**config.mk**
```make
export PLATFORM = ihp-sg13g2
export DESIGN_NAME = pcpi_nibble_bridge_flat
export DESIGN_NICKNAME = d
export VERILOG_FILES = /design/src/rtl/pcpi_nibble_bridge_if.sv /design/src/rtl/pcpi_nibble_bridge.sv /design/src/flat_wrapper.sv
export SDC_FILE = /design/constraint.sdc
export NUM_CORES = 1
export LEC_CHECK = 0
export ABC_AREA = 1
export BUFFER_PORTS_ARGS = -buffer_cell sg13g2_buf_2
export CORE_MARGIN = 25
export CORE_UTILIZATION = 55
export CTS_BUF_LIST = sg13g2_buf_4 sg13g2_buf_8
export DETAILED_ROUTE_END_ITERATION = 12
export PLACE_DENSITY_LB_ADDON = 0.1
export SETUP_SLACK_MARGIN = 0.15
export SKIP_LAST_GASP = 1
export SLEW_MARGIN = 0
export SYNTH_ARGS = -nofsm -noshare
export SYNTH_HDL_FRONTEND = slang
export SYNTH_SLANG_ARGS = --single-unit
```
**constraint.sdc**
```tcl
create_clock -name clk -period 1.9 [get_ports clk]
set_clock_uncertainty 0.2 [all_clocks]
set_input_delay 0.095 -clock clk [delete_from_list [all_inputs] [get_ports clk]]
set_output_delay 0.095 -clock clk [all_outputs]
set_load 0.02 [all_outputs]
```
**src/rtl/pcpi_nibble_bridge_if.sv**
```systemverilog
// Pin-side nibble strobes, PCPI request/response and result handshake signals
// grouped for the pcpi_nibble_bridge.
interface pcpi_nibble_bridge_if;
  logic        seg_valid;
  logic [3:0]  seg_data;
  logic        seg_ack;
  logic        pcpi_valid;
  logic [31:0] pcpi_insn;
  logic        pcpi_ready;
  logic        pcpi_wr;
  logic [31:0] pcpi_rd;
  logic        pcpi_wait;
  logic        res_valid;
  logic [3:0]  res_nibble;
  logic        res_ack;
  logic        done;
  logic        err;
  logic        busy;

  modport master (
    input  seg_valid, seg_data, pcpi_ready, pcpi_wr, pcpi_rd, pcpi_wait, res_ack,
    output seg_ack, pcpi_valid, pcpi_insn, res_valid, res_nibble, done, err, busy
  );

  modport slave (
    output seg_valid, seg_data, pcpi_ready, pcpi_wr, pcpi_rd, pcpi_wait, res_ack,
    input  seg_ack, pcpi_valid, pcpi_insn, res_valid, res_nibble, done, err, busy
  );
endinterface

```
**src/rtl/pcpi_nibble_bridge.sv**
```systemverilog
// Assembles a 32-bit PCPI instruction from eight edge-qualified pin nibbles,
// issues it with a timeout, and streams the coprocessor result back out as nibbles.
module pcpi_nibble_bridge #(
  parameter int TIMEOUT = 64,
  parameter int TO_W    = 7
) (
  input logic                  clk,
  input logic                  rst,
  pcpi_nibble_bridge_if.master bus
);
  typedef enum logic [1:0] {LOAD, ISSUE, SEND} state_e;

  localparam logic [TO_W-1:0] TO_LAST = TO_W'(TIMEOUT - 1);

  state_e          state_q, state_d;
  logic [2:0]      nib_cnt_q, nib_cnt_d;
  logic [2:0]      snd_cnt_q, snd_cnt_d;
  logic [TO_W-1:0] to_cnt_q, to_cnt_d;
  logic            seg_prev_q, seg_prev_d;
  logic            seg_ack_q, seg_ack_d;
  logic            pcpi_valid_q, pcpi_valid_d;
  logic [31:0]     insn_q, insn_d;
  logic [31:0]     result_q, result_d;
  logic            done_q, done_d;
  logic            err_q, err_d;
  logic            acc;
  logic            in_send;

  // Only a 0->1 transition of the strobe while loading counts as a new nibble.
  assign acc     = bus.seg_valid && !seg_prev_q && (state_q == LOAD);
  assign in_send = (state_q == SEND);

  always_comb begin
    state_d      = state_q;
    nib_cnt_d    = nib_cnt_q;
    snd_cnt_d    = snd_cnt_q;
    to_cnt_d     = to_cnt_q;
    seg_prev_d   = bus.seg_valid;
    seg_ack_d    = 1'b0;
    pcpi_valid_d = pcpi_valid_q;
    insn_d       = insn_q;
    result_d     = result_q;
    done_d       = 1'b0;
    err_d        = err_q;
    case (state_q)
      LOAD: begin
        if (acc) begin
          insn_d[{nib_cnt_q, 2'b00} +: 4] = bus.seg_data;
          nib_cnt_d = nib_cnt_q + 3'd1;
          seg_ack_d = 1'b1;
          if (nib_cnt_q == 3'd0) err_d = 1'b0;
          if (nib_cnt_q == 3'd7) begin
            pcpi_valid_d = 1'b1;
            to_cnt_d     = '0;
            state_d      = ISSUE;
          end
        end
      end
      ISSUE: begin
        if (bus.pcpi_ready) begin
          pcpi_valid_d = 1'b0;
          if (bus.pcpi_wr) begin
            result_d  = bus.pcpi_rd;
            snd_cnt_d = 3'd0;
            state_d   = SEND;
          end else begin
            done_d  = 1'b1;
            state_d = LOAD;
          end
        end else if (!bus.pcpi_wait) begin
          // The increment that would reach TIMEOUT aborts instead.
          if (to_cnt_q == TO_LAST) begin
            pcpi_valid_d = 1'b0;
            err_d        = 1'b1;
            done_d       = 1'b1;
            state_d      = LOAD;
          end else begin
            to_cnt_d = to_cnt_q + TO_W'(1);
          end
        end
      end
      SEND: begin
        if (bus.res_ack) begin
          snd_cnt_d = snd_cnt_q + 3'd1;
          if (snd_cnt_q == 3'd7) begin
            done_d  = 1'b1;
            state_d = LOAD;
          end
        end
      end
      default: state_d = LOAD;
    endcase
  end

  always_ff @(posedge clk) begin
    if (rst) begin
      state_q      <= LOAD;
      nib_cnt_q    <= 3'd0;
      snd_cnt_q    <= 3'd0;
      to_cnt_q     <= '0;
      seg_prev_q   <= 1'b0;
      seg_ack_q    <= 1'b0;
      pcpi_valid_q <= 1'b0;
      insn_q       <= 32'd0;
      result_q     <= 32'd0;
      done_q       <= 1'b0;
      err_q        <= 1'b0;
    end else begin
      state_q      <= state_d;
      nib_cnt_q    <= nib_cnt_d;
      snd_cnt_q    <= snd_cnt_d;
      to_cnt_q     <= to_cnt_d;
      seg_prev_q   <= seg_prev_d;
      seg_ack_q    <= seg_ack_d;
      pcpi_valid_q <= pcpi_valid_d;
      insn_q       <= insn_d;
      result_q     <= result_d;
      done_q       <= done_d;
      err_q        <= err_d;
    end
  end

  assign bus.seg_ack    = seg_ack_q;
  assign bus.pcpi_valid = pcpi_valid_q;
  assign bus.pcpi_insn  = insn_q;
  assign bus.res_valid  = in_send;
  assign bus.res_nibble = in_send ? result_q[{snd_cnt_q, 2'b00} +: 4] : 4'd0;
  assign bus.done       = done_q;
  assign bus.err        = err_q;
  assign bus.busy       = (state_q != LOAD) || (nib_cnt_q != 3'd0);
endmodule

```
**src/flat_wrapper.sv**
```systemverilog
// flat-port wrapper written by rule: the top's interface ports become plain ports
module pcpi_nibble_bridge_flat 
#(
  parameter int TIMEOUT = 64,
  parameter int TO_W    = 7
)
  (clk, rst, bus_seg_valid, bus_seg_data, bus_pcpi_ready, bus_pcpi_wr, bus_pcpi_rd, bus_pcpi_wait, bus_res_ack, bus_seg_ack, bus_pcpi_valid, bus_pcpi_insn, bus_res_valid, bus_res_nibble, bus_done, bus_err, bus_busy);
  pcpi_nibble_bridge_if bus_i ();
  input logic clk;
  input logic rst;
  input wire logic [$bits(bus_i.seg_valid)-1:0] bus_seg_valid;
  input wire logic [$bits(bus_i.seg_data)-1:0] bus_seg_data;
  input wire logic [$bits(bus_i.pcpi_ready)-1:0] bus_pcpi_ready;
  input wire logic [$bits(bus_i.pcpi_wr)-1:0] bus_pcpi_wr;
  input wire logic [$bits(bus_i.pcpi_rd)-1:0] bus_pcpi_rd;
  input wire logic [$bits(bus_i.pcpi_wait)-1:0] bus_pcpi_wait;
  input wire logic [$bits(bus_i.res_ack)-1:0] bus_res_ack;
  output wire logic [$bits(bus_i.seg_ack)-1:0] bus_seg_ack;
  output wire logic [$bits(bus_i.pcpi_valid)-1:0] bus_pcpi_valid;
  output wire logic [$bits(bus_i.pcpi_insn)-1:0] bus_pcpi_insn;
  output wire logic [$bits(bus_i.res_valid)-1:0] bus_res_valid;
  output wire logic [$bits(bus_i.res_nibble)-1:0] bus_res_nibble;
  output wire logic [$bits(bus_i.done)-1:0] bus_done;
  output wire logic [$bits(bus_i.err)-1:0] bus_err;
  output wire logic [$bits(bus_i.busy)-1:0] bus_busy;
  assign bus_i.seg_valid = bus_seg_valid;
  assign bus_i.seg_data = bus_seg_data;
  assign bus_i.pcpi_ready = bus_pcpi_ready;
  assign bus_i.pcpi_wr = bus_pcpi_wr;
  assign bus_i.pcpi_rd = bus_pcpi_rd;
  assign bus_i.pcpi_wait = bus_pcpi_wait;
  assign bus_i.res_ack = bus_res_ack;
  assign bus_seg_ack = bus_i.seg_ack;
  assign bus_pcpi_valid = bus_i.pcpi_valid;
  assign bus_pcpi_insn = bus_i.pcpi_insn;
  assign bus_res_valid = bus_i.res_valid;
  assign bus_res_nibble = bus_i.res_nibble;
  assign bus_done = bus_i.done;
  assign bus_err = bus_i.err;
  assign bus_busy = bus_i.busy;
  pcpi_nibble_bridge #(.TIMEOUT(TIMEOUT), .TO_W(TO_W)) u_core (.clk(clk), .rst(rst), .bus(bus_i));
endmodule
```
## Yosys cells after proc, flatten, opt, wreduce, memory -nomap -nowiden

Cells that the tools add are included.

- Input bits: 43
- Bits in registers: 84

- Bitwise operators: 1
- Multiplexer cells: 41
- Reduce and logical (&&, ||, !) cells: 18
- Equality and inequality tests: 18
- Shift-type cells: 3
- Add/sub/neg operators: 4

Operators by type and width:

| operator | number |
|---|---|
| 7-bit two-way mux | 5 |
| 32-bit bitwise mux | 1 |
| 4-bit by 7-bit variable shift with 32-bit output, first input constant | 1 |
| 32-bit by 6-bit variable part select with 4-bit output | 1 |
| 4-bit by 7-bit variable part select with 32-bit output | 1 |
| 2-bit inequality test, second input constant | 9 |
| 6-bit AND reduction | 3 |
| 1-bit two-way mux | 17 |
| 2-bit two-way mux | 8 |
| 7-bit one-hot mux with 2 select lines | 1 |
| 3-bit two-way mux | 3 |
| 7-bit by 1-bit adder with 7-bit output, second input constant | 1 |
| 7-bit by 6-bit equality test with 1-bit output, second input constant | 1 |
| 5-bit negator with 7-bit output | 1 |
| 3-bit by 1-bit adder with 3-bit output, second input constant | 2 |
| 3-bit equality test, second input constant | 2 |
| 1-bit one-hot mux with 2 select lines | 3 |
| 2-bit one-hot mux with 3 select lines | 1 |
| 3-bit one-hot mux with 2 select lines | 1 |
| 2-bit nonzero test | 3 |
| 5-bit AND reduction | 1 |
| 4-bit two-way mux | 1 |
| 2-bit by 1-bit inequality test with 1-bit output, second input constant | 2 |
| 4-bit AND reduction | 1 |
| other kinds (14) | 15 |

## Logic depth before layout (Yosys ltp)

Gate-level depths: netlist of run 1.

- Depth after elaboration: 5
- Mapped depth: 9
- Gate-level depth less buffers: 9

## Least setup slack after synthesis of run 1

OpenSTA, ideal clock, no wires.

- Path type: register to register
- Start: register u_core.state_q[0]
- End: register u_core.insn_q[12] (netlist: u_core.bus.pcpi_insn[12])
- Arrival: 949 ps
- Slack: 628 ps
- Buffers on the path: 0
- Required time: 1,577 ps
- Cell stages (with the launch flop): 9
- Setup time: 123 ps
- Cells stage by stage: dfrbpq_1 > nor2_2 > inv_2 > nor3_2 > inv_2 > nor3_2 > nand2_2 > o21ai_1 > a21oi_1

- Word-level cells in the longest chain between the ends: 3

RTL lines:

| item | line | text |
|---|---|---|
| from (decl) | pcpi_nibble_bridge.sv:15 | `state_e state_q, state_d;` |
| from (signal assigned) | pcpi_nibble_bridge.sv:109 | `state_q <= state_d;` |
| 2-bit zero test * | pcpi_nibble_bridge.sv:30, pcpi_nibble_bridge.sv:45 |  |
| 1-bit logical AND | pcpi_nibble_bridge.sv:30 | `assign acc = bus.seg_valid && !seg_prev_q && (state_q == LOAD);` |
| 2-bit AND reduction (no line) * | - |  |
| to (signal assigned) | pcpi_nibble_bridge.sv:116 | `insn_q <= insn_d;` |
| to (decl) | pcpi_nibble_bridge.sv:22 | `logic [31:0] insn_q, insn_d;` |

Every way passes the cells marked *; elsewhere a longest branch is shown, timed or not.
A chain may end at the register's enable or synchronous reset.

## Worst setup path in the final report of run 1

- Start: register u_core.state_q[1]
- End: register u_core.to_cnt_q[4]

- Word-level cells in the longest chain between the ends: 4
- Elaborated cells on any way between the ends: 11
- Those cells by class: eq/ne (6); mux (1); reduce/logical (4)

RTL lines:

| item | line | text |
|---|---|---|
| 2-bit zero test | pcpi_nibble_bridge.sv:30, pcpi_nibble_bridge.sv:45 |  |
| 1-bit logical AND | pcpi_nibble_bridge.sv:30 |  |
| 2-bit by 1-bit inequality test with 1-bit output (no line) | - |  |
| 6-bit AND reduction (no line) | - |  |
| to (signal assigned) | pcpi_nibble_bridge.sv:112 | `to_cnt_q <= to_cnt_d;` |
| to (decl) | pcpi_nibble_bridge.sv:18 | `logic [TO_W-1:0] to_cnt_q, to_cnt_d;` |

Parallel ways exist; a longest one is shown, timed or not.

==> results of run 1 <==
==> metal layers <==
metal | routed length [um] | track usage | vias up
Metal1 | - | - | 2001
Metal2 | 8300 | 0.203 | 1679
Metal3 | 6530 | 0.122 | 92
Metal4 | 489 | 0.000170 | 0
Metal5 | 0 | 0 | -
==> sequential cells by signal (all words and copies together), names as in the netlist <==
| name | flops |
|---|---|
| u_core.bus.pcpi_insn | 32 |
| u_core.result_q | 32 |
| u_core.to_cnt_q | 7 |
| u_core.nib_cnt_q | 3 |
| u_core.snd_cnt_q | 3 |
| u_core.state_q | 2 |
| u_core.bus.done | 1 |
| u_core.bus.err | 1 |
| u_core.bus.pcpi_valid | 1 |
| u_core.bus.seg_ack | 1 |
| u_core.seg_prev_q | 1 |
==> metrics by stage <==
step	total power [uW]	instance area, um2	hold slack [ns]	std cells
after floorplan	2530	7790	-0.00258	541
after global placement	2600	8640	0.0679	636
after detailed placement	2600	8640	0.0680	636
after CTS	3770	9830	0.0881	710
after global routing	3860	9840	0.0945	710
final	3750	9840	0.0878	710
==> timing repair <==
item / 4_1_cts / 5_1_grt
endpoints found under the setup margin: 0 / 8
hold endpoints to repair: 79 / 0
resized for setup: 0 / 2
setup buffers: 0 / 0
hold buffers: 45 / 0
==> worst min-delay path, cell delays in order (launching register included) <==
cell	delay, ns
dfrbpq_1	0.18
inv_1	0.03
a21oi_1	0.05
==> worst paths after layout <==
check | startpoint | depth (start not counted) | slack, ns | end
setup reg to reg | u_core.state_q[1] | 10 | 0.27 | u_core.to_cnt_q[4]
hold / removal | u_core.bus.pcpi_insn[22] | 2 | 0.09 | u_core.bus.pcpi_insn[22]
setup / recovery | u_core.state_q[1] | 10 | 0.27 | u_core.to_cnt_q[4]
hold reg to reg | u_core.bus.pcpi_insn[22] | 2 | 0.09 | u_core.bus.pcpi_insn[22]
==> cell families (layout without fill, tap and decap cells) <==
kind of cell    count (synthesis)  count (layout)  share of synthesized area
simple gates                   93              93                      0.117
compound gates                175             175                      0.223
flops                          84              84                      0.572
buf+inv                       105             274                     0.0873
other cells                     1              84                    0.00101
==> report_power, final <==
part           total [uW]  switching (uW)  internal, uW
clock network        1110             455           653
logic                 213             111           102
registers            2430            8.55          2420
total                3750             575          3170
==> placed cells by master, fill, tap and decap left out <==
cell type      Yosys  routed
inv_1             80      92
nor3_2             5       5
nand2b_2           1       1
nor3_1             8       8
nand3b_1           1       1
nand3_1           16      16
nand2_1           20      19
nor2b_1            4       4
a21oi_1           88      88
and3_1             4       4
dfrbpq_1          84      84
nor2_1            25      24
nor2_2             3       4
dlygate4sd3_1      0      45
tiehi              1      84
inv_2              2       2
nand4_1            2       2
a22oi_1            9       9
buf_8              0      16
buf_4              0       1
o21ai_1           78      78
buf_2              6      90
nand2_2            4       5
buf_1             17      28
==> area by class of cell <==
class,instances,area [um2],area share
sequential,84,4120,0.418
multi-input combinational,268,2450,0.249
timing repair buffer,163,1750,0.178
tie,84,610,0.0620
inverter,82,450,0.0457
clock buffer,17,392,0.0398
clock inverter,12,65.3,0.00664
==> reports/qor.yml, run 1 <==
clock_tree:
  clkLatencyLatePin_ns: 0.33
  clock_path_buffers: 2
  clk_pin_slew_ns: 0.03
  cts_made_buffers: 17
  cts_sinks: 84
  cts_htree_levels: 4
  cts_tree: "built"
  clock-root-buffer: "buf_4"
synthesis:
  synth_most_common_cell: "a21oi_1"
  synth_area_leader_cell: "dfrbpq_1"
  seq_area_frac_synth: 0.572
  synthCells: 458
  yosysWarnings: 1
  synth_ff_type: "dfrbpq_1"
  yosysUniqueCellTypes: 21
  ys_top_cells_by_count: "88 x a21oi_1, 84 x dfrbpq_1, 80 x inv_1, 78 x o21ai_1, 25 x nor2_1"
  synth_top_area_share: 0.572
  syn-cell-area_mm2: 0.00719
  postSynthAreaPerCell_um2: 15.7
  yosys_register_bits: 84
  synthTopCellsByArea: "dfrbpq_1 57%, a21oi_1 11%, o21ai_1 9.8%"
timing:
  fanout_violations: 1
  clock.fmax_ghz: 0.613
  slew_headroom: 0.856
  period_minus_slack_ns: 1.63
  setup_viol: 0
  finalMaxSlewViolations: 0
  fin_ws_ns: 0.269
  rsz0062_at_grt: "no"
  finalHoldViolCount: 0
  fin_crit_sh: 0.858
  worst_pin_slew_ns: 0.361
  tns_ns: 0
global_routing:
  grt_pass1_vias: 3842
  grt_overflow: 0
  grt_util_all_layers: 0.0791
  grt_pass1_wl_um: 24100
  grt_max_degree: 17
  grt_antenna_before_repair: 0
floorplanning:
  die_w_um: 164
  row_count: 29
  core_mm2: 0.0125
  die_h_um: 164
  tapCellCount: 0
  die-area_mm2: 0.0270
  io_pins: 85
  initial_core_util: 0.577
worst_setup_path:
  cp.required_ns: 1.90
  arrival_ns: 1.63
  startpoint_type: "register"
  critPathKind: "register to register"
  cpMostUsedCell: "nor2_1"
  critPathTopFamily: "buffers and inverters"
  max_stage_delay_ns: 0.42
  worstPathMaxFanout: 8
  cp_num_buf_inv: 3
  crit_slowest_cell: "dlygate4sd3_1"
  crit_path_end_kind: "register"
  worstPathCellList: "inv_1, nand3_1, dlygate4sd3_1, nor2_1, inv_1, nand2_2, nand2_2, nor2b_1, nor2_1, nor2_1"
routing:
  vias: 3772
  final_antenna_net_count: 0
  post_drt_wl_per_cell_um: 21.6
  drc: 0
  wirelength_um: 15300
  first_pass_iters: 4
  dr.first_iter.drc_count: 307
  vias_per_cell: 5.31
placed_design:
  pre_cts_slack_ns: 0.288
  gp_congestion: 0.523
  hpwlAfterDp_um: 11600
  io_buffers: 84
power_and_ir_drop:
  ir_worst_vdd_mv: 6.22
  p_leak_uw: 0.229
  power_density_mw_per_mm2: 381
layout:
  final_nets: 743
  final_util: 0.789
  synthToLayoutAreaGrowth_pct: 36.8
  drive_above_1_share: 0.175
  antennaDiodeCount: 0
  nFillCells: 530
run:
  cap_violations: 0
run_status:
  status: "finished, violations left"
  violations: "max-fanout violations"
hold_path:
  hp-class: "register to register"
Power figures use the tool's default switching activity.
==> run 2: changes to the inputs <==
--- a/config.mk
+++ b/config.mk
@@ -9,7 +9,7 @@
 export BUFFER_PORTS_ARGS = -buffer_cell sg13g2_buf_2
 export CORE_MARGIN = 25
 export CORE_UTILIZATION = 55
-export CTS_BUF_LIST = sg13g2_buf_4 sg13g2_buf_8
+export CTS_BUF_LIST = sg13g2_buf_8
 export DETAILED_ROUTE_END_ITERATION = 12
 export PLACE_DENSITY_LB_ADDON = 0.1
 export SETUP_SLACK_MARGIN = 0.15
==> reports/qor.yml, run 2 (same netlist as run 1, synthesis figures left out) <==
run_status:
  status: "finished, violations left"
  violations: "max-fanout violations"
worst_setup_path:
  critPathKind: "register to register"
  worstPathMaxFanout: 4  # -4
  arrival_ns: 1.54  # -0.09 ns
  r2r-end: "u_core.bus.done"
  cp.required_ns: 1.81  # -0.09 ns
  r2r_cells: 7  # -3
  crit_path_end_kind: "register"
  startpoint_type: "register"
  r2r_setup_slack_ns: 0.27  # about the same
  r2r-start: "u_core.to_cnt_q[2]"
clock_tree:
  clk_pin_slew_ns: 0.03  # about the same
  cts_tree: "built"
  clock_path_buffers: 2  # unchanged
  cts_sinks: 84  # unchanged
  cts_made_buffers: 17  # unchanged
  cts_htree_levels: 4  # unchanged
  clkLatencyLatePin_ns: 0.23  # -0.10 ns
  clock-root-buffer: "buf_8"
routing:
  vias_per_cell: 5.34  # +0.49%
  first_pass_iters: 4  # unchanged
  drc: 0  # unchanged
  wl_metal4_um: 294  # -40%
  dr.first_iter.drc_count: 327  # +6.5%
  wirelength_um: 15300  # about the same
  post_drt_wl_per_cell_um: 21.6  # about the same
  final_antenna_net_count: 0  # unchanged
  wl_metal3_um: 6560  # +0.47%
  vias: 3796  # +0.64%
  wl_metal2_um: 8470  # +2.1%
global_routing:
  grt_overflow: 0  # unchanged
  grt_pass1_wl_um: 24000  # -0.36%
  grt_antenna_before_repair: 0  # unchanged
  grt_pass1_vias: 3825  # -0.44%
  grt_util_all_layers: 0.0789  # -0.000223
  grt_max_degree: 17  # unchanged
floorplanning:
  initial_core_util: 0.577  # unchanged
  die_w_um: 164  # unchanged
  tapCellCount: 0  # unchanged
  core_mm2: 0.0125  # unchanged
  row_count: 29  # unchanged
  die-area_mm2: 0.0270  # unchanged
  io_pins: 85  # unchanged
  die_h_um: 164  # unchanged
layout:
  final_nets: 744  # +0.13%
  mostFrequentLayoutCells: "92 x inv_1, 90 x buf_2, 88 x a21oi_1"
  antennaDiodeCount: 0  # unchanged
  stdcell_count: 711  # +0.14%
  final_common_cell: "inv_1"
  synthToLayoutAreaGrowth_pct: 36.7  # about the same
  fin_area_mm2: 0.00983  # about the same
  drive_above_1_share: 0.173  # -0.00165
  nFillCells: 533  # +0.57%
timing:
  clock.fmax_ghz: 0.614  # +0.17%
  fin_crit_sh: 0.857  # -0.00142
  finalHoldViolCount: 0  # unchanged
  rsz0062_at_grt: "no"
  setup_viol: 0  # unchanged
  tns_ns: 0  # unchanged
  hold_ws_ns: 0.0404  # -0.0474 ns
  fanout_violations: 1  # unchanged
  period_minus_slack_ns: 1.63  # -0.00269 ns
  worst_pin_slew_ns: 0.363  # +0.00245 ns
  slew_headroom: 0.855  # -0.000977
  finalMaxSlewViolations: 0  # unchanged
placed_design:
  place_inst: 636  # unchanged
  gp_congestion: 0.523  # unchanged
  placed_area_mm2: 0.00864  # unchanged
  hpwlAfterDp_um: 11600  # unchanged
  io_buffers: 84  # unchanged
hold_path:
  hp-class: "input pin to register"
  hold_end: "u_core.bus.pcpi_valid"
  hp-start: "bus_pcpi_wait"
  hold_path_depth: 6  # +4
power_and_ir_drop:
  p_leak_uw: 0.228  # -0.25%
  power_density_mw_per_mm2: 383  # +0.58%
  ir_worst_vdd_mv: 6.57  # +5.7%
  p_total_uw: 3770  # +0.52%
run:
  cap_violations: 0  # unchanged
==> run 2: changes by cell type in the layout (fill, tap and decap cells not counted) <==
| cell | change |
|---|---|
| buf_1 | +3 |
| dlygate4sd3_1 | -2 |
| buf_4 | -1 |
| buf_8 | +1 |
| nor2_1 | +1 |
| nor2_2 | -1 |
==> run 2: timing repair <==
item                                    4_1_cts  5_1_grt
setup buffers                                 0        3
resized for setup                             0        1
endpoints found under the setup margin        0        8
hold buffers                                 43        0
endpoints found under the hold margin        74        0
==> run 2: worst max path at each step <==
stage / start / to / slack, ns / cells after the start
after floorplan: u_core.state_q[0] / u_core.bus.pcpi_insn[12] / 0.63 / 8
after global placement: u_core.state_q[1] / u_core.result_q[18] / 0.38 / 8
after detailed placement: u_core.state_q[1] / u_core.result_q[4] / 0.29 / 8
after CTS: u_core.to_cnt_q[2] / u_core.bus.done / 0.26 / 7
after global routing: u_core.state_q[0] / u_core.bus.pcpi_insn[18] / 0.17 / 6
final: u_core.to_cnt_q[2] / u_core.bus.done / 0.27 / 7
==> run 2: cell type report <==
class,instances,area [um2],share of cell area
Sequential cell,84,4120,0.419
Inverter,82,450,0.0458
Multi-Input combinational cell,268,2450,0.249
Timing Repair Buffer,164,1740,0.177
Tie cell,84,610,0.0620
Clock inverter,12,65.3,0.00664
Clock buffer,17,401,0.0408
==> run 2: report_power, final <==
group	internal (uW)	switching, uW
combinational	99.3	111
clock	670	458
sequential	2420	8.46
==> run 2: through the flow <==
stage                      util  setup WS [ns]
final                     0.788          0.272
after global routing      0.788          0.165
after CTS                 0.786          0.258
after detailed placement  0.693          0.288
after global placement    0.693          0.383
after floorplan               -          0.628
==> run 2: layer usage <==
metal	GRT usage	up-vias	part of all wire
Metal4	0	2	0.019
Metal3	0.122	88	0.43
Metal2	0.202	1704	0.55
Metal1	-	2002	-
Metal5	0	-	0.00013
==> run 2: worst max-delay path, stage by stage, from the launching register on <==
cell	delay [ns]
dfrbpq_1	0.21
nand3_1	0.19
nor3_2	0.17
nand2_1	0.11
nor2_2	0.12
nand2_1	0.08
a21oi_1	0.07
dlygate4sd3_1	0.37
